===== config.mk =====
export PLATFORM = ihp-sg13g2
export DESIGN_NAME = adder_pipe
export DESIGN_NICKNAME = d
export VERILOG_FILES = /design/src/rtl/adder_seg.sv /design/src/rtl/adder_pipe.sv
export SDC_FILE = /design/constraint.sdc
export NUM_CORES = 1
export LEC_CHECK = 0
export ABC_AREA = 1
export BUFFER_PORTS_ARGS = -buffer_cell sg13g2_buf_2
export CAP_MARGIN = 20
export CORE_MARGIN = 20
export CORE_UTILIZATION = 28
export CTS_BUF_LIST = sg13g2_buf_8 sg13g2_buf_16
export CTS_CLUSTER_SIZE = 7
export DETAILED_ROUTE_END_ITERATION = 6
export PLACE_DENSITY = 0.44
export SYNTH_ARGS = -nofsm -noshare
export SYNTH_HDL_FRONTEND = slang
export SYNTH_SLANG_ARGS = --single-unit

===== constraint.sdc =====
create_clock -name clk -period 3.5 [get_ports clk]
set_input_delay 0.175 -clock clk [delete_from_list [all_inputs] [get_ports clk]]
set_output_delay 0.175 -clock clk [all_outputs]
set_load 0.01 [all_outputs]

===== src/rtl/adder_seg.sv =====
// Combinational SEG-bit ripple-carry segment built from 1-bit full-adder cells.
// Also exposes the carry into the segment MSB so the top segment can form signed overflow.
module adder_seg #(
  parameter int unsigned SEG = 8
) (
  input  logic [SEG-1:0] a_i,
  input  logic [SEG-1:0] b_i,
  input  logic           cin_i,
  output logic [SEG-1:0] sum_o,
  output logic           cout_o,
  output logic           cmsb_o
);

  logic [SEG:0] carry;

  assign carry[0] = cin_i;

  for (genvar i = 0; i < SEG; i++) begin : gen_bit
    assign sum_o[i]   = a_i[i] ^ b_i[i] ^ carry[i];
    assign carry[i+1] = (a_i[i] & b_i[i]) | (carry[i] & (a_i[i] ^ b_i[i]));
  end

  assign cout_o = carry[SEG];
  assign cmsb_o = carry[SEG-1];

endmodule


===== src/rtl/adder_pipe.sv =====
// Pipelined add/subtract unit: one WIDTH/STAGES-bit carry segment per stage, registered carries,
// valid/ready handshake with a global stall, and a two's-complement overflow flag.
module adder_pipe #(
  parameter int unsigned WIDTH  = 32,
  parameter int unsigned STAGES = 4
) (
  input  logic             clk,
  input  logic             rst_n,
  input  logic             in_valid,
  output logic             in_ready,
  input  logic [WIDTH-1:0] a,
  input  logic [WIDTH-1:0] b,
  input  logic             cin,
  input  logic             sub,
  output logic             out_valid,
  input  logic             out_ready,
  output logic [WIDTH-1:0] sum,
  output logic             cout,
  output logic             ovf
);

  localparam int unsigned SEG = WIDTH / STAGES;

  if (WIDTH % STAGES != 0) begin : gen_chk_div
    $error("adder_pipe: WIDTH (%0d) must be a multiple of STAGES (%0d)", WIDTH, STAGES);
  end
  if (WIDTH < 2 || STAGES < 1 || STAGES > WIDTH) begin : gen_chk_range
    $error("adder_pipe: need WIDTH >= 2 and 1 <= STAGES <= WIDTH");
  end

  logic              en;
  logic [STAGES-1:0] v_q;
  logic [STAGES-1:0] v_d;
  logic              ovf_q;
  logic [WIDTH-1:0]  b_ent;
  logic              cin_ent;

  // Per-stage register outputs. w_s holds the not-yet-added A segments in its low bits and the
  // finished sum segments in its high bits; it rotates down by SEG each stage.
  logic [WIDTH-1:0]  w_s [STAGES];
  logic [WIDTH-1:0]  b_s [STAGES];
  logic [STAGES-1:0] c_s;
  logic [STAGES-1:0] seg_cout;
  logic [STAGES-1:0] seg_cmsb;

  assign en        = !out_valid | out_ready;
  assign in_ready  = en;
  assign b_ent     = sub ? ~b : b;
  assign cin_ent   = sub | cin;

  always_comb begin
    v_d = (v_q << 1) | STAGES'(in_valid);
  end

  always_ff @(posedge clk or negedge rst_n) begin
    if (!rst_n) begin
      v_q <= '0;
    end else if (en) begin
      v_q <= v_d;
    end
  end

  for (genvar k = 0; k < STAGES; k++) begin : gen_stage
    logic [WIDTH-1:0] wa;
    logic [WIDTH-1:0] wb;
    logic             ci;
    logic [SEG-1:0]   seg_sum;
    logic [WIDTH-1:0] w_q;
    logic [WIDTH-1:0] b_q;
    logic             c_q;

    if (k == 0) begin : gen_head
      assign wa = a;
      assign wb = b_ent;
      assign ci = cin_ent;
    end else begin : gen_body
      assign wa = w_s[k-1];
      assign wb = b_s[k-1];
      assign ci = c_s[k-1];
    end

    adder_seg #(
      .SEG (SEG)
    ) u_seg (
      .a_i    (wa[SEG-1:0]),
      .b_i    (wb[SEG-1:0]),
      .cin_i  (ci),
      .sum_o  (seg_sum),
      .cout_o (seg_cout[k]),
      .cmsb_o (seg_cmsb[k])
    );

    always_ff @(posedge clk or negedge rst_n) begin
      if (!rst_n) begin
        w_q <= '0;
        b_q <= '0;
        c_q <= 1'b0;
      end else if (en) begin
        w_q <= (wa >> SEG) | (WIDTH'(seg_sum) << (WIDTH - SEG));
        b_q <= wb >> SEG;
        c_q <= seg_cout[k];
      end
    end

    assign w_s[k] = w_q;
    assign b_s[k] = b_q;
    assign c_s[k] = c_q;
  end

  always_ff @(posedge clk or negedge rst_n) begin
    if (!rst_n) begin
      ovf_q <= 1'b0;
    end else if (en) begin
      ovf_q <= seg_cmsb[STAGES-1] ^ seg_cout[STAGES-1];
    end
  end

  // Final-stage B skew and lower-segment MSB carries have no consumer.
  logic unused_sink;
  assign unused_sink = ^{b_s[STAGES-1], seg_cmsb};

  assign out_valid = v_q[STAGES-1];
  assign sum       = w_s[STAGES-1];
  assign cout      = c_s[STAGES-1];
  assign ovf       = ovf_q;

endmodule

===== ihp-sg13g2_excerpts/config.mk =====
# Some lines of ihp-sg13g2/config.mk
# The design's config.mk overrides what is set with ?=.
export DONT_USE_CELLS += \
sg13g2_lgcp_1 \
sg13g2_sighold \
sg13g2_slgcp_1 \
sg13g2_dfrbp_2
export MIN_ROUTING_LAYER    ?= Metal2
export MAX_ROUTING_LAYER    ?= Metal5

===== ihp-sg13g2_excerpts/tech.lef =====
# Some lines of ihp-sg13g2/lef/sg13g2_tech.lef
LAYER Metal1
  TYPE ROUTING ;
  DIRECTION HORIZONTAL ;
  PITCH 0.42 ;
  WIDTH 0.16 ;
END Metal1
LAYER Metal2
  TYPE ROUTING ;
  DIRECTION VERTICAL ;
  PITCH 0.48 ;
  WIDTH 0.20 ;
END Metal2
LAYER Metal3
  TYPE ROUTING ;
  DIRECTION HORIZONTAL ;
  PITCH 0.42 ;
  WIDTH 0.20 ;
END Metal3
LAYER Metal4
  TYPE ROUTING ;
  DIRECTION VERTICAL ;
  PITCH 0.48 ;
  WIDTH 0.20 ;
END Metal4
LAYER Metal5
  TYPE ROUTING ;
  DIRECTION HORIZONTAL ;
  PITCH 0.42 ;
  WIDTH 0.20 ;
END Metal5
# Some lines of ihp-sg13g2/lef/sg13g2_stdcell.lef
SITE CoreSite
  CLASS CORE ;
  SIZE 0.48 BY 3.78 ;
END CoreSite

===== ihp-sg13g2_excerpts/setRC.tcl =====
# Some lines of ihp-sg13g2/setRC.tcl
# Resistance in kohm and capacitance in pF, per um of wire. Final timing uses extracted values instead.
set_layer_rc -layer Metal2 -resistance 2.53519E-03 -capacitance 1.69121E-04
set_layer_rc -layer Metal3 -resistance 1.54329E-03 -capacitance 1.82832E-04
set_layer_rc -layer Metal4 -resistance 6.31424E-04 -capacitance 1.66454E-04
set_layer_rc -layer Metal5 -resistance 6.84051E-04 -capacitance 8.57431E-05
set_wire_rc -signal -resistance 2.07259E-03 -capacitance 1.73072E-04
set_wire_rc -clock -resistance 2.48603E-03 -capacitance 1.44812E-04

===== ihp-sg13g2_excerpts/cells.lib =====
/* Parts of the Liberty data used for synthesis and timing (excerpt, values as in the source). It
   holds, for a selection of cell families, the type with the most total area after synthesis of run
   1. It also covers part of the worst setup path after synthesis of run 1. Delay tables are given
   for some arcs of that path. Of an arc's conditions, only those that set its delay on the path are
   kept. The other tables are samples, cut to their first index points. Everything else is left out.
   */
/* ihp-sg13g2/lib/sg13g2_stdcell_typ_1p20V_25C.lib */
library (sg13g2_stdcell_typ_1p20V_25C) {
  delay_model : table_lookup;
  capacitive_load_unit (1,pf);
  leakage_power_unit : "1pW";
  time_unit : "1ns";
  voltage_unit : "1V";
  input_threshold_pct_fall : 50;
  input_threshold_pct_rise : 50;
  nom_temperature : 25;
  nom_voltage : 1.2;
  output_threshold_pct_fall : 50;
  output_threshold_pct_rise : 50;
  slew_lower_threshold_pct_fall : 20;
  slew_lower_threshold_pct_rise : 20;
  slew_upper_threshold_pct_fall : 80;
  slew_upper_threshold_pct_rise : 80;
  operating_conditions (sg13g2_stdcell_typ_1p20V_25C) {
    process : 1;
    temperature : 25;
    voltage : 1.2;
  }
  lu_table_template (TIMING_DELAY_7x7ds1) {
    variable_1 : input_net_transition;
    variable_2 : total_output_net_capacitance;
  }
  power_lut_template (passive_POWER_7x1ds1) {
    variable_1 : input_transition_time;
  }
  cell (sg13g2_dfrbpq_1) {
    area : 48.9888;
    cell_leakage_power : 510.516;
    pin (Q) {
      direction : "output";
      function : "IQ";
    }
    pin (CLK) {
      direction : "input";
      capacitance : 0.00276968;
      rise_capacitance : 0.00296935;
      fall_capacitance : 0.00253673;
      internal_power () {
        rise_power (passive_POWER_7x1ds1) {
          index_1 ("0.0186, 0.0966, 0.174");
          values ( \
            "0.0110468, 0.0106605, 0.0106869" \
          );
        }
      }
    }
    pin (D) {
      direction : "input";
      capacitance : 0.00141962;
      rise_capacitance : 0.00140953;
      fall_capacitance : 0.00142972;
    }
    pin (RESET_B) {
      direction : "input";
      capacitance : 0.00508666;
      rise_capacitance : 0.00509659;
      fall_capacitance : 0.00507838;
    }
    ff (IQ,IQN) {
      clear : "RESET_B'";
      clocked_on : "CLK";
      next_state : "D";
    }
  }
  cell (sg13g2_mux2_1) {
    area : 18.144;
    cell_leakage_power : 246.339;
    pin (X) {
      direction : "output";
      function : "(!S*A0)+(S*A1)";
    }
    pin (A0) {
      direction : "input";
      capacitance : 0.00278055;
      rise_capacitance : 0.00282301;
      fall_capacitance : 0.00273808;
    }
    pin (A1) {
      direction : "input";
      capacitance : 0.00288461;
      rise_capacitance : 0.0029269;
      fall_capacitance : 0.00284232;
    }
    pin (S) {
      direction : "input";
      capacitance : 0.00505031;
      rise_capacitance : 0.00509659;
      fall_capacitance : 0.00500403;
    }
  }
  cell (sg13g2_nand2_1) {
    area : 7.2576;
    cell_leakage_power : 81.2456;
    pin (Y) {
      direction : "output";
      function : "!(A*B)";
      timing () {
        related_pin : "A";
        timing_sense : negative_unate;
        timing_type : combinational;
        cell_fall (TIMING_DELAY_7x7ds1) {
          index_1 ("0.0186, 0.0966, 0.174, 0.3294, 0.6408, 1.263, 2.5074");
          index_2 ("0.001, 0.0234, 0.039, 0.0648, 0.108, 0.18, 0.3");
          values ( \
            "0.0301493, 0.124142, 0.187883, 0.29313, 0.469409, 0.762919, 1.25192", \
            "0.0529312, 0.165599, 0.230177, 0.335584, 0.511926, 0.805905, 1.2946", \
            "0.0657727, 0.201198, 0.27019, 0.377409, 0.55381, 0.84744, 1.33675", \
            "0.083334, 0.257155, 0.338092, 0.455491, 0.636576, 0.930417, 1.41947", \
            "0.108238, 0.339725, 0.442995, 0.58445, 0.789091, 1.09727, 1.58804", \
            "0.142924, 0.458353, 0.594399, 0.778627, 1.03151, 1.38982, 1.91688", \
            "0.191579, 0.617376, 0.80621, 1.05328, 1.38733, 1.84044, 2.47157" \
          );
        }
      }
    }
    pin (A) {
      direction : "input";
      capacitance : 0.00288593;
      rise_capacitance : 0.00292764;
      fall_capacitance : 0.00284422;
    }
    pin (B) {
      direction : "input";
      capacitance : 0.00297812;
      rise_capacitance : 0.00309603;
      fall_capacitance : 0.0028602;
    }
  }
  cell (sg13g2_o21ai_1) {
    area : 9.072;
    cell_leakage_power : 126.64;
    pin (Y) {
      direction : "output";
      function : "!((A1+A2)*B1)";
    }
    pin (A1) {
      direction : "input";
      capacitance : 0.00337155;
      rise_capacitance : 0.00346418;
      fall_capacitance : 0.00327892;
    }
    pin (A2) {
      direction : "input";
      capacitance : 0.0033406;
      rise_capacitance : 0.00352754;
      fall_capacitance : 0.00315366;
    }
    pin (B1) {
      direction : "input";
      capacitance : 0.00320963;
      rise_capacitance : 0.00329962;
      fall_capacitance : 0.00311964;
    }
  }
  cell (sg13g2_xnor2_1) {
    area : 14.5152;
    cell_leakage_power : 194.767;
    pin (Y) {
      direction : "output";
      function : "!(A^B)";
    }
    pin (A) {
      direction : "input";
      capacitance : 0.00562179;
      rise_capacitance : 0.00565498;
      fall_capacitance : 0.0055886;
    }
    pin (B) {
      direction : "input";
      capacitance : 0.00508831;
      rise_capacitance : 0.00510961;
      fall_capacitance : 0.00506701;
    }
  }
  cell (sg13g2_xor2_1) {
    area : 14.5152;
    pin (X) {
      direction : "output";
      function : "(A^B)";
      timing () {
        related_pin : "B";
        timing_sense : positive_unate;
        timing_type : combinational;
        when : "!A";
        cell_fall (TIMING_DELAY_7x7ds1) {
          index_1 ("0.0186, 0.0966, 0.174, 0.3294, 0.6408, 1.263, 2.5074");
          index_2 ("0.001, 0.0234, 0.039, 0.0648, 0.108, 0.18, 0.3");
          values ( \
            "0.0809645, 0.141876, 0.177067, 0.234528, 0.330408, 0.490294, 0.756544", \
            "0.112178, 0.174534, 0.210026, 0.267472, 0.363279, 0.522967, 0.78912", \
            "0.133433, 0.197358, 0.233275, 0.290774, 0.386687, 0.546587, 0.812502", \
            "0.163567, 0.230612, 0.266597, 0.324382, 0.420676, 0.5805, 0.846538", \
            "0.203263, 0.277128, 0.313833, 0.37142, 0.467291, 0.6271, 0.893498", \
            "0.253888, 0.337879, 0.376417, 0.43392, 0.530161, 0.689753, 0.955462", \
            "0.313236, 0.417072, 0.460775, 0.52154, 0.618794, 0.779204, 1.04564" \
          );
        }
      }
    }
    pin (A) {
      direction : "input";
      capacitance : 0.00574527;
      rise_capacitance : 0.00581365;
      fall_capacitance : 0.00567688;
    }
    pin (B) {
      direction : "input";
      capacitance : 0.00513561;
      rise_capacitance : 0.00521677;
      fall_capacitance : 0.00505445;
    }
  }
}

* The excerpt's cells in the synthesized netlist of run 1
** Instances and area
- dfrbpq_1 :: number 185, area 9062.9 µm²
- mux2_1 :: number 74, area 1342.7 µm²
- nand2_1 :: number 107, area 776.6 µm²
- xnor2_1 :: number 50, area 725.8 µm²
- o21ai_1 :: number 62, area 562.5 µm²
- xor2_1 :: number 34, area 493.5 µm²
- types not in the excerpt (17) :: number 239, area 1948.6 µm²
- total :: number 751, area 14912.4 µm²

* Slew, load and delay along the worst setup path after synthesis of run 1
No wires, ideal clock.
** Launch
- Path kind :: input to register
- Input arrival :: 0.1750 ns
** Arcs
- buf_8 :: pins A->X, edge in and out fall->fall, input transition 0.0000 ns, output load 0.0276 pF, cell delay 0.0635 ns, output arrival 0.2385 ns
- xnor2_1 :: pins A->Y, edge in and out fall->fall, input transition 0.0253 ns, output load 0.0073 pF, cell delay 0.1013 ns, output arrival 0.3398 ns
- xor2_1 :: pins B->X, edge in and out fall->fall, input transition 0.0633 ns, output load 0.0093 pF, cell delay 0.1218 ns, output arrival 0.4616 ns
- o21ai_1 :: pins A1->Y, edge in and out fall->rise, input transition 0.0838 ns, output load 0.0087 pF, cell delay 0.1455 ns, output arrival 0.6071 ns
- nand2_2 :: pins A->Y, edge in and out rise->fall, input transition 0.1245 ns, output load 0.0084 pF, cell delay 0.0738 ns, output arrival 0.6809 ns
- nand2_2 :: pins A->Y, edge in and out fall->rise, input transition 0.0550 ns, output load 0.0087 pF, cell delay 0.0421 ns, output arrival 0.7230 ns
- nand2_2 :: pins A->Y, edge in and out rise->fall, input transition 0.0380 ns, output load 0.0084 pF, cell delay 0.0500 ns, output arrival 0.7730 ns
- nand2_2 :: pins A->Y, edge in and out fall->rise, input transition 0.0455 ns, output load 0.0087 pF, cell delay 0.0393 ns, output arrival 0.8123 ns
- nand2_2 :: pins A->Y, edge in and out rise->fall, input transition 0.0380 ns, output load 0.0084 pF, cell delay 0.0500 ns, output arrival 0.8623 ns
- nand2_2 :: pins A->Y, edge in and out fall->rise, input transition 0.0455 ns, output load 0.0087 pF, cell delay 0.0393 ns, output arrival 0.9016 ns
- nand2_2 :: pins A->Y, edge in and out rise->fall, input transition 0.0381 ns, output load 0.0084 pF, cell delay 0.0500 ns, output arrival 0.9516 ns
- nand2_2 :: pins A->Y, edge in and out fall->rise, input transition 0.0455 ns, output load 0.0087 pF, cell delay 0.0393 ns, output arrival 0.9910 ns
- nand2_2 :: pins A->Y, edge in and out rise->fall, input transition 0.0381 ns, output load 0.0112 pF, cell delay 0.0566 ns, output arrival 1.0476 ns
- nand2_2 :: pins A->Y, edge in and out fall->rise, input transition 0.0532 ns, output load 0.0057 pF, cell delay 0.0365 ns, output arrival 1.0841 ns
- nand2_2 :: pins A->Y, edge in and out rise->fall, input transition 0.0352 ns, output load 0.0058 pF, cell delay 0.0432 ns, output arrival 1.1273 ns
- nand3_1 :: pins A->Y, edge in and out fall->rise, input transition 0.0399 ns, output load 0.0029 pF, cell delay 0.0380 ns, output arrival 1.1654 ns
- nand2_1 :: pins A->Y, edge in and out rise->fall, input transition 0.0359 ns, output load 0.0014 pF, cell delay 0.0371 ns, output arrival 1.2024 ns
** End of the path
- Arrival time :: 1.2024 ns
- Required time :: 3.3806 ns
- Path slack :: 2.1781 ns

==> summary.md, run 1 <==
| Metric | Value |
|---|---|
| Cell taking the most area after synthesis | dfrbpq_1 |
| Post_cts resized | 0 |
| Count leader, synth | dfrbpq_1 |
| Worst VDD drop | 5.48 mV |
| Antenna Nets Post-Route | 0 |
| Clock-pin slew on the worst setup and hold paths | 0.03 ns |
| # setup viols final | 0 |
| R2r startpoint | v_q[3] |
| Top achievable clock speed | 0.584 GHz |
| Design Area, Final | 0.0184 sq mm |
| CP max stage delay | 0.21 ns |
| Setup TNS | 0 ns |
| Sequential fraction of the synthesis area | 60.8% |
| Critical Path Fanout Max | 8 |
| Max-fanout violation count | 1 |
| GRT Overall Usage | 4.72% |
| Effective utilization at floorplan | 28.5% |
| Dpl hpwl | 19300 um |
| Total CTS buffers | 49 |
| Vias in the first global route | 6188 |
| Mapped Avg Cell Area | 19.9 sq um |
| Combinational fraction of design power | 22.1% |
| Prevailing post-synth register cell | dfrbpq_1 |
| DRC | 0 |
| Net count, final | 1066 |
| Share of cells above drive strength 1 | 18.3% |
| Synth top area cells | dfrbpq_1 61%, mux2_1 9.0%, nand2_1 5.2%, xnor2_1 4.9%, o21ai_1 3.8% |
| Routed via count | 5493 |
| CTS max path bufs | 3 |
| Critical path class | flip-flop to flip-flop |
| CTS tree | built |
| Relative slew slack | 87.6% |
| Failing checks | max-fanout violations |
| Initial DRC Count | 141 |
| Reg-to-Reg End | gen_stage[0].w_q[20] |
| Sw power | 1.90 mW |
| CP required | 3.74 ns |
| Netlist cell types | 23 |
| Initial antenna violation count | 0 |
| Synth top cells by count | 185 x dfrbpq_1, 107 x nand2_1, 74 x mux2_1 |
| Mapped Area | 0.0149 sq mm |
| R2R cell count | 9 |
| Number of post-CTS setup repair buffers | 0 |
| Number of antenna cells inserted | 0 |
| Crit share post-route | 48.9% |
| Final min period | 1.71 ns |
| N_taps | 0 |
| Power Total | 8.37 mW |
| Die Y | 271 um |
| CP Capture Type | flip-flop |
| Hold_sp | b[12] |
| Sequential Power Share | 53.5% |
| Sw Share | 22.7% |
| Count of pins over their slew limit | 0 |
| Clock Skew | 0.00504 ns |
| I/O Pins | 106 |
| Least-Margin Pin Slew | 0.311 ns |
| Area share of the largest cell type after synthesis | 60.8% |
| Pwr dens | 454 mW/mm^2 |
| 1st-pass router iterations | 4 |
| Syn-to-layout area delta | 23.6% |
| Hold_ws | 0.0329 ns |
| Status | finished, violations left |
| I/O Buffers | 105 |
| Startpoint types | flip-flop |
| Post-Syn Instances | 751 |
| Hold endpoint | gen_stage[0].b_q[4] |
| Most used cell, CP | buf_1 |
| P_leak | 2230 nW |
| Root Buffer | buf_8 |
| Syn Nets | 821 |
| FF-to-FF setup slack | 1.79 ns |
| Slowest-stage cell, CP | buf_1 |
| Core Util, Final | 35.3% |
| First-pass GRT wire length | 39900 um |
| WL per Instance | 25.6 um |
| Flops & latches, synth | 185 |
| Pin count of the biggest net entering global routing | 17 |
| Core area | 0.0523 sq mm |
| Cts hold-fix bufs | 43 |
| Die width | 271 um |
| Clock network power share | 24.4% |
| Ys Warns | 1 |
| Final GP Congestion | 0.486 |
| Congestion Overflow GR | 0 |
| Crit path DAT | 1.95 ns |
| Hold path cells | 3 |
| Min-delay worst type | primary input to flip-flop |
| Maxcap violations | 0 |
| Internal power | 6.47 mW |
| DRT Wirelength | 25600 um |
| Worst-path cell chain | nor2b_1, buf_1, buf_1, buf_1, buf_1, buf_1, buf_1, nor2_1, a21oi_1 |
| Crit path from | v_q[3] |
| Final hold viol count | 0 |
| Row count | 60 |
| RSZ-0062 raised after global routing | no |
| CTS Sinks | 185 |
| Die ar. | 0.0733 sq mm |
| Htree depth | 5 |
| Via-per-instance ratio | 5.49 |
| Post-DP Area | 0.0162 sq mm |
| Clock latency on the worst-skew pair | 0.37 ns |
-- worst max path at each step --
stage | end | cells past startpoint | slack, ns
global placement | gen_stage[0].w_q[19] | 10 | 1.79
global route | gen_stage[0].w_q[20] | 9 | 1.54
floorplan | gen_stage[0].w_q[31] | 17 | 2.18
detailed placement | gen_stage[0].w_q[20] | 10 | 1.71
CTS | gen_stage[0].w_q[20] | 9 | 1.71
finish | gen_stage[0].w_q[20] | 9 | 1.79
-- cells by family (layout without fill, tap and decap cells) --
logic type	after synthesis	count (layout)	synth area share, %
compound gates	116	116	7.15
xor+xnor	84	84	8.18
buf+inv	81	331	3.56
flops	185	185	60.8
mux	74	74	9.00
simple gates	211	211	11.3
-- per-layer routing --
layer,routed length (um),vias to the layer above,share of wire [%],GRT usage (%)
Metal1,-,3096,-,-
Metal2,13600,2393,53,11.0
Metal3,12000,4,47,8.16
Metal4,9,0,0.035,0
Metal5,0,-,0,0
-- layout by cell type (no fill, tap or decap), drive strengths merged, types with 3 or more instances in the layout --
cell type,synthesis,routed
nor2,55,55
dfrbpq,185,185
mux2,74,74
nor2b,3,3
nand3,11,11
dlygate4sd3,0,44
a21oi,50,50
a22oi,3,3
nand3b,5,5
inv,45,52
xor2,34,34
buf,36,235
xnor2,50,50
nand2b,3,3
nand2,133,133
o21ai,62,62
-- per-stage QoR --
step                worst slack, ns  instances
finish                         1.79       1001
global route                   1.54       1001
CTS                            1.71       1000
detailed placement             1.71        901
global placement               1.79        901
floorplan                      2.18        751
-- sequential cells by signal, summed over array words and instances, names as in the netlist --
register       cells
gen_stage.w_q     96
gen_stage.b_q     48
sum               32
v_q                4
gen_stage.c_q      3
cout               1
ovf                1
-- critical path: cells and delay by family (launching register included) --
family                 cells  cell delay, ns
and+or+nand+nor            2            0.26
AOI/OAI and AO/OA          1            0.07
DFF                        1            0.18
buffers and inverters      6            1.07
-- cell type report --
type / count / area, sq um
repair buffers: 230 / 2260
flip-flops and latches: 185 / 9060
inverters: 45 / 245
multi-input cells: 485 / 5320
clock buffers: 49 / 1500
fillers: 3351 / 33800
clock inverters: 7 / 38.1
-- power by group through the flow --
stage	combinational, mW	sequential, mW	clock [mW]
2_1_floorplan	1.34	4.45	0
3_3_place_gp	1.85	4.52	0
3_5_place_dp	1.86	4.52	0
4_1_cts	1.90	4.50	2.09
5_1_grt	2.10	4.56	2.18
6_report	1.85	4.48	2.04
No activity file was read; power rests on OpenSTA's default activity.
==> run 2: changes to the inputs <==
--- a/config.mk
+++ b/config.mk
@@ -5,7 +5,7 @@
 export SDC_FILE = /design/constraint.sdc
 export NUM_CORES = 1
 export LEC_CHECK = 0
-export ABC_AREA = 1
+export ABC_AREA = 0
 export BUFFER_PORTS_ARGS = -buffer_cell sg13g2_buf_2
 export CAP_MARGIN = 20
 export CORE_MARGIN = 20
==> constraint.sdc (replaced) <==
create_clock -name clk -period 1.6 [get_ports clk]
set_input_delay 0.08 -clock clk [delete_from_list [all_inputs] [get_ports clk]]
set_output_delay 0.08 -clock clk [all_outputs]
set_load 0.01 [all_outputs]
==> run 2 against run 1 <==
Net effect:
- the flow still finishes with violations (max-fanout violations)
- hold slack improved by 0.0054 ns
- via count rose by 6.2%
- clock-buffer cell count did not move
- register-to-register slack got worse by 1.6 ns
- final cell count rose by 1.8%
- routed wire length rose by 9.6%
- combinational power rose by 140%
- maximum frequency rose by 18%
- sequential share of layout area fell by 2.6 points
- clock power rose by 120%
- non-clock buffer count rose by 24
- global-route usage rose by 0.14 points
- critical path type unchanged
==> summary.md, run 2 <==
| Metric | Value |
|---|---|
| Status | finished, violations left |
| Failing checks | max-fanout violations |
| Initial DRC Count | 199 (+41%) |
| Final hold viol count | 0 (unchanged) |
| N_taps | 0 (unchanged) |
| Syn-to-layout area delta | 23.8% |
| Synth top cells by count | 185 x dfrbpq_1, 121 x mux2_1, 70 x xnor2_1 |
| Pwr dens | 967 mW/mm^2 (+110%) |
| Mapped Avg Cell Area | 20.7 sq um (+4.4%) |
| Critical path class | flip-flop to flip-flop |
| Maxcap violations | 0 (unchanged) |
| Crit share post-route | 90.5% (+42 points) |
| Clock-pin slew on the worst setup and hold paths | 0.03 ns (about the same) |
| Max FFs per register | 96 (unchanged) |
| Commonest non-fill, non-tap cell in the layout | dfrbpq_1 |
| CTS max path bufs | 3 (unchanged) |
| Worst Setup EP | gen_stage[1].c_q |
| Dpl ws | 0.0732 ns (-1.64 ns) |
| Ys Warns | 1 (unchanged) |
| Dpl hpwl | 21100 um (+9.5%) |
| R2r startpoint | gen_stage[0].c_q |
| Die Y | 277 um (+2.3%) |
| Clock Skew | 0.00894 ns (+0.00390 ns) |
| CP max stage delay | 0.22 ns (about the same) |
| Clock network power share | 23.7% (-0.7 points) |
| Effective utilization at floorplan | 28.8% (+0.29 points) |
| Syn Nets | 829 (+0.97%) |
| Min-delay worst type | primary input to flip-flop |
| Clock latency on the worst-skew pair | 0.38 ns (about the same) |
| Cell taking the most area after synthesis | dfrbpq_1 |
| Crit path max-delay family | compound AO/OA/AOI/OAI gates |
| CTS tree | built |
| RSZ-0062 raised after global routing | no |
| Area share of the largest cell type after synthesis | 57.6% (-3.2 points) |
| I/O Buffers | 105 (unchanged) |
| Count of pins over their slew limit | 0 (unchanged) |
| Core area | 0.0546 sq mm (+4.4%) |
| Root Buffer | buf_8 |
| Internal power | 14.6 mW (+120%) |
| CP required | 1.86 ns (-1.88 ns) |
| Mapped Area | 0.0157 sq mm (+5.5%) |
| CTS Sinks | 185 (unchanged) |
| Htree depth | 5 (unchanged) |
| CP Capture Type | flip-flop |
| Number of stages on the worst setup path | 8 (-1) |
| Sw power | 4.28 mW (+130%) |
| Prevailing post-synth register cell | dfrbpq_1 |
| DRC | 0 (unchanged) |
| Worst-path cell chain | o21ai_1, a21o_1, a22oi_1, o21ai_1, o21ai_1, o21ai_1, a221oi_1, nand3b_1 |
| DRT Wirelength | 28100 um (+9.6%) |
| Synth top area cells | dfrbpq_1 58%, mux2_1 14%, xnor2_1 6.5%, o21ai_1 3.5%, nand2_1 3.0% |
| Routed via count | 5835 (+6.2%) |
| Slowest-stage cell, CP | dfrbpq_1 |
| Crit path DAT | 1.70 ns (-0.25 ns) |
| WL per Instance | 27.6 um (+7.7%) |
| Top achievable clock speed | 0.691 GHz (+18%) |
| Largest Register | gen_stage.w_q |
| FF-to-FF setup slack | 0.15 ns (-1.64 ns) |
| R2R cell count | 8 (-1) |
| Share of cells above drive strength 1 | 18.0% (-0.32 points) |
| Combinational fraction of design power | 23.6% (+1.5 points) |
| Pin count of the biggest net entering global routing | 17 (unchanged) |
| Final min period | 1.45 ns (-0.264 ns) |
| Net count, final | 1084 (+1.7%) |
| Row count | 61 (+1.7%) |
| Least-Margin Pin Slew | 0.351 ns (+0.0400 ns) |
| Most used cell, CP | o21ai_1 |
| Die width | 277 um (+2.3%) |
| Most frequent cells in the layout | 185 x dfrbpq_1, 126 x buf_2, 121 x mux2_1 |
| GRT Overall Usage | 4.87% (+0.14 points) |
| Count leader, synth | dfrbpq_1 |
| Worst VDD drop | 8.67 mV (+58%) |
| Netlist cell types | 28 (+22%) |
| 1st-pass router iterations | 4 (unchanged) |
| Sequential fraction of the synthesis area | 57.6% (-3.2 points) |
| Via-per-instance ratio | 5.73 (+4.3%) |
| Sequential Power Share | 52.7% (-0.8 points) |
| Startpoint types | flip-flop |
| Critical Path Fanout Max | 5 (-3) |
| Sw Share | 22.7% (+0.046 points) |
| # setup viols final | 0 (unchanged) |
| Crit path from | gen_stage[0].c_q |
| Post-Syn Instances | 759 (+1.1%) |
| I/O Pins | 106 (unchanged) |
| Vias in the first global route | 6391 (+3.3%) |
| Flops & latches, synth | 185 (unchanged) |
| Setup TNS | 0 ns (unchanged) |
| Congestion Overflow GR | 0 (unchanged) |
| Reg-to-Reg End | gen_stage[1].c_q |
| Number of antenna cells inserted | 0 (unchanged) |
| Max-fanout violation count | 1 (unchanged) |
| P_leak | 2330 nW (+4.5%) |
| Final GP Congestion | 0.492 (+1.2%) |
| First-pass GRT wire length | 43500 um (+8.9%) |
| Antenna Nets Post-Route | 0 (unchanged) |
| Relative slew slack | 86.0% (-1.6 points) |
| Initial antenna violation count | 0 (unchanged) |
| Total CTS buffers | 49 (unchanged) |
| Die ar. | 0.0767 sq mm (+4.7%) |
| Setup slack after layout | 0.152 ns (-1.64 ns) |
| CP Buf/Inv Count | 0 (-6) |
==> run 2: changes by cell type after synthesis, moves of 15 or more <==
cell | previous run | this run
nand2_1 | 107 | 65
nand2_2 | 26 | 0
inv_1 | 45 | 12
a21oi_1 | 49 | 34
xnor2_1 | 50 | 70
mux2_1 | 74 | 121
==> run 2: worst reg2reg max path, stage delays in order (launching register included) <==
cell      delay (ns)
dfrbpq_1        0.22
o21ai_1         0.13
a21o_1          0.13
a22oi_1         0.17
o21ai_1         0.13
o21ai_1         0.18
o21ai_1         0.14
a221oi_1        0.14
nand3b_1        0.09
==> run 2: logic make-up after synthesis <==
logic type / after synthesis / synth area share, %
flip-flops: 185 / 57.6
buffers and inverters: 63 / 2.98
multiplexers: 121 / 14.0
XOR/XNOR: 91 / 8.40
AND/OR/NAND/NOR: 176 / 9.31
AO/OA/AOI/OAI: 123 / 7.74
==> run 2: worst min path at each step <==
stage           from                    to  slack, ns  cells past startpoint
5_1_grt          cin  gen_stage[0].w_q[24]       0.02                      4
6_report        a[6]  gen_stage[0].w_q[30]       0.04                      4
4_1_cts        b[31]  gen_stage[0].b_q[23]      0.009                      3
2_1_floorplan  rst_n                  cout       0.18                      0
3_3_place_gp   a[15]   gen_stage[0].w_q[7]       0.26                      3
3_5_place_dp   a[15]   gen_stage[0].w_q[7]       0.26                      3
==> run 2: through the flow <==
step / utilization (%) / power [mW] / hold slack, ns / cell area (sq um) / instances
2_1_floorplan: - / 13.0 / 0.176 / 15700 / 759
3_3_place_gp: 31.3 / 14.4 / 0.255 / 17100 / 908
3_5_place_dp: 31.3 / 14.5 / 0.259 / 17100 / 908
4_1_cts: 35.6 / 19.1 / 0.00933 / 19400 / 1014
5_1_grt: 35.7 / 19.9 / 0.0250 / 19500 / 1019
6_report: 35.7 / 18.8 / 0.0383 / 19500 / 1019
==> run 2: final cells by class <==
type,instances,area [sq um]
repair buffers,254,2590
multi-input cells,511,6200
clock buffers,49,1500
clock inverters,7,38.1
fillers,3421,35100
flip-flops and latches,185,9060
inverters,13,72.6
==> run 2: per-layer routing <==
metal   GRT usage, %  wire [um]  vias to the layer above
Metal1             -          -                     3253
Metal2          11.6      15200                     2557
Metal3          8.18      12800                       25
Metal4             0         68                        0
Metal5             0          0                        -
==> run 2: what timing repair did <==
item                                   4_1_cts  5_1_grt
endpoints found under the hold margin       50        1
hold buffers                                50        1
setup endpoints to repair                    0        6
setup buffers                                0        4
resized for setup                            0        1
==> run 2: power by group through the flow <==
stage	Clock (mW)	Combinational [mW]	Sequential, mW
floorplan	0	3.27	9.74
global placement	0	4.41	10.0
detailed placement	0	4.41	10.0
CTS	4.57	4.51	9.99
global route	4.76	4.98	10.2
finish	4.46	4.45	9.93
==> run 3: changes to the inputs <==
--- a/config.mk
+++ b/config.mk
@@ -8,12 +8,14 @@
 export ABC_AREA = 0
 export BUFFER_PORTS_ARGS = -buffer_cell sg13g2_buf_2
 export CAP_MARGIN = 20
+export CELL_PAD_IN_SITES_DETAIL_PLACEMENT = 0
+export CELL_PAD_IN_SITES_GLOBAL_PLACEMENT = 1
 export CORE_MARGIN = 20
 export CORE_UTILIZATION = 28
 export CTS_BUF_LIST = sg13g2_buf_8 sg13g2_buf_16
 export CTS_CLUSTER_SIZE = 7
 export DETAILED_ROUTE_END_ITERATION = 6
-export PLACE_DENSITY = 0.44
+export PLACE_DENSITY = 0.51
 export SYNTH_ARGS = -nofsm -noshare
 export SYNTH_HDL_FRONTEND = slang
 export SYNTH_SLANG_ARGS = --single-unit
==> run 3 against run 2 <==
Net effect:
- the flow still finishes with violations (max-fanout violations)
- clock-buffer cell count did not move
- combinational power barely moved
- critical path type unchanged
- utilization barely moved
- sequential share of layout area barely moved
- sequential power barely moved
- non-clock buffer count rose by 5
- critical path depth did not move
- setup slack got worse by 0.050 ns
- flip-flop and latch count did not move
- final cell count rose by 0.49%
- global-route usage rose by 0.095 points
==> summary.md, run 3 (synthesis gave the netlist of run 2 again) <==
| Metric | Value |
|---|---|
| Setup TNS | 0 ns (unchanged) |
| CTS tree | built |
| Post-DP Area | 0.0171 sq mm (+0.33%) |
| Root Buffer | buf_8 |
| Via-per-instance ratio | 5.79 (+1.0%) |
| Die width | 277 um (unchanged) |
| CTS max path bufs | 3 (unchanged) |
| Row count | 61 (unchanged) |
| Commonest non-fill, non-tap cell in the layout | dfrbpq_1 |
| R2R cell count | 8 (unchanged) |
| Core Util, Final | 35.7% (about the same) |
| Die ar. | 0.0767 sq mm (unchanged) |
| Wl on Metal2 | 14600 um (-4.0%) |
| 1st-pass router iterations | 4 (unchanged) |
| Metal4 WL | 188 um (+180%) |
| Routed via count | 5925 (+1.5%) |
| RSZ-0062 raised after global routing | yes |
| Max-fanout violation count | 1 (unchanged) |
| Net count, final | 1089 (+0.46%) |
| Hold_ws | 0.0265 ns (-0.0118 ns) |
| Startpoint types | flip-flop |
| Least-Margin Pin Slew | 0.317 ns (-0.0347 ns) |
| Syn-to-layout area delta | 23.9% (about the same) |
| Antenna Nets Post-Route | 0 (unchanged) |
| Hold endpoint | gen_stage[0].w_q[30] |
| R2r startpoint | gen_stage[0].b_q[0] |
| Count of pins over their slew limit | 0 (unchanged) |
| Number of antenna cells inserted | 0 (unchanged) |
| Hold path cells | 4 (unchanged) |
| Worst VDD drop | 7.34 mV (-15%) |
| Maxcap violations | 0 (unchanged) |
| Clock-pin slew on the worst setup and hold paths | 0.03 ns (about the same) |
| Top achievable clock speed | 0.668 GHz (-3.3%) |
| Setup slack after layout | 0.102 ns (-0.0500 ns) |
| GRT Overall Usage | 4.96% (+0.095 points) |
| Crit path DAT | 1.74 ns (+0.04 ns) |
| Min-delay worst type | primary input to flip-flop |
| DRC | 0 (unchanged) |
| Dpl hpwl | 21800 um (+3.5%) |
| Congestion Overflow GR | 0 (unchanged) |
| Critical path class | flip-flop to flip-flop |
| WL per Instance | 28.0 um (+1.6%) |
| Die Y | 277 um (unchanged) |
| First-pass GRT wire length | 43900 um (+0.95%) |
| Core area | 0.0546 sq mm (unchanged) |
| Relative slew slack | 87.4% (+1.4 points) |
| Final hold viol count | 0 (unchanged) |
| CP required | 1.84 ns (-0.02 ns) |
| Pwr dens | 965 mW/mm^2 (-0.26%) |
| Metal3 WL | 13900 um (+8.5%) |
| DRT Wirelength | 28700 um (+2.1%) |
| # setup viols final | 0 (unchanged) |
| CTS Sinks | 185 (unchanged) |
| Clock Skew | 0.00497 ns (-0.00398 ns) |
| CP Capture Type | flip-flop |
| Design Area, Final | 0.0195 sq mm (about the same) |
| I/O Buffers | 105 (unchanged) |
| Critical Path Fanout Max | 5 (unchanged) |
| Largest Register | gen_stage.w_q |
| Most frequent cells in the layout | 185 x dfrbpq_1, 124 x buf_2, 121 x mux2_1 |
| Initial DRC Count | 188 (-5.5%) |
| Effective utilization at floorplan | 28.8% (unchanged) |
| Crit share post-route | 93.6% (+3.1 points) |
| P_leak | 2330 nW (-0.18%) |
| Total CTS buffers | 49 (unchanged) |
| Clock latency on the worst-skew pair | 0.37 ns (about the same) |
| Final GP Congestion | 0.501 (+1.9%) |
| Reg-to-Reg End | gen_stage[1].c_q |
| FF-to-FF setup slack | 0.10 ns (-0.05 ns) |
| I/O Pins | 106 (unchanged) |
| Share of cells above drive strength 1 | 17.8% (-0.19 points) |
| N_taps | 0 (unchanged) |
| Final min period | 1.50 ns (+0.0500 ns) |
| Max FFs per register | 96 (unchanged) |
| Pin count of the biggest net entering global routing | 17 (unchanged) |
| Dpl ws | 0.0842 ns (+0.0110 ns) |
| Htree depth | 5 (unchanged) |
| Failing checks | max-fanout violations |
| Hold_sp | b[6] |
| FILL cells | 3440 (+0.56%) |
| Vias in the first global route | 6551 (+2.5%) |
| Initial antenna violation count | 0 (unchanged) |
| Status | finished, violations left |
==> run 3: changes by cell type in the layout (fill, tap and decap cells not counted), sizes merged <==
| cell | change |
|---|---|
| buf | +7 |
| dlygate4sd3 | -2 |
==> run 3: worst max path at each step <==
stage                                    from               end  slack (ns)  depth (start not counted)
after global placement    gen_stage[2].b_q[0]           sum[31]        0.11                          8
after global routing         gen_stage[0].c_q  gen_stage[1].c_q       -0.03                          8
after detailed placement  gen_stage[2].b_q[1]           sum[31]        0.08                          8
after CTS                 gen_stage[0].b_q[0]  gen_stage[1].c_q        0.05                          8
final                     gen_stage[0].b_q[0]  gen_stage[1].c_q        0.10                          8
after floorplan           gen_stage[0].b_q[0]  gen_stage[1].c_q        0.28                          8
==> run 3: worst max-delay path, cell delays in order, from the launching register on <==
cell and delay, ns:
dfrbpq_1 0.22, o21ai_1 0.17, a21o_1 0.15, a22oi_1 0.13, o21ai_1 0.14, o21ai_1 0.13
o21ai_1 0.19, a221oi_1 0.11, nand3b_1 0.12
==> run 3: per-layer routing <==
metal   part of all wire [%]  track usage [%]
Metal5                     0                0
Metal4                  0.66                0
Metal3                    49             8.77
Metal2                    51             11.3
==> run 3: layout make-up <==
type / instances / area [sq um] / area share (%)
multi-input combinational: 511 / 6200 / 31.8
clock inverter: 7 / 38.1 / 0.196
inverter: 13 / 74.4 / 0.382
timing repair buffer: 259 / 2600 / 13.4
sequential: 185 / 9060 / 46.5
clock buffer: 49 / 1500 / 7.72
==> run 3: stage by stage <==
stage	power (mW)	std cells
5_1_grt	19.9	1024
4_1_cts	19.0	1021
3_3_place_gp	14.4	916
3_5_place_dp	14.5	916
6_report	18.8	1024
2_1_floorplan	13.0	759
==> run 3: repair_timing <==
action                                  CTS  global route
setup buffers                             0             3
hold buffers                             49             0
endpoints found under the setup margin    0             6
endpoints found under the hold margin    49             0
resized for setup                         0             1
==> run 3: power breakdown <==
group	internal (mW)	switching, mW
registers	9.04	0.886
logic	2.51	1.91
clock network	2.98	1.47
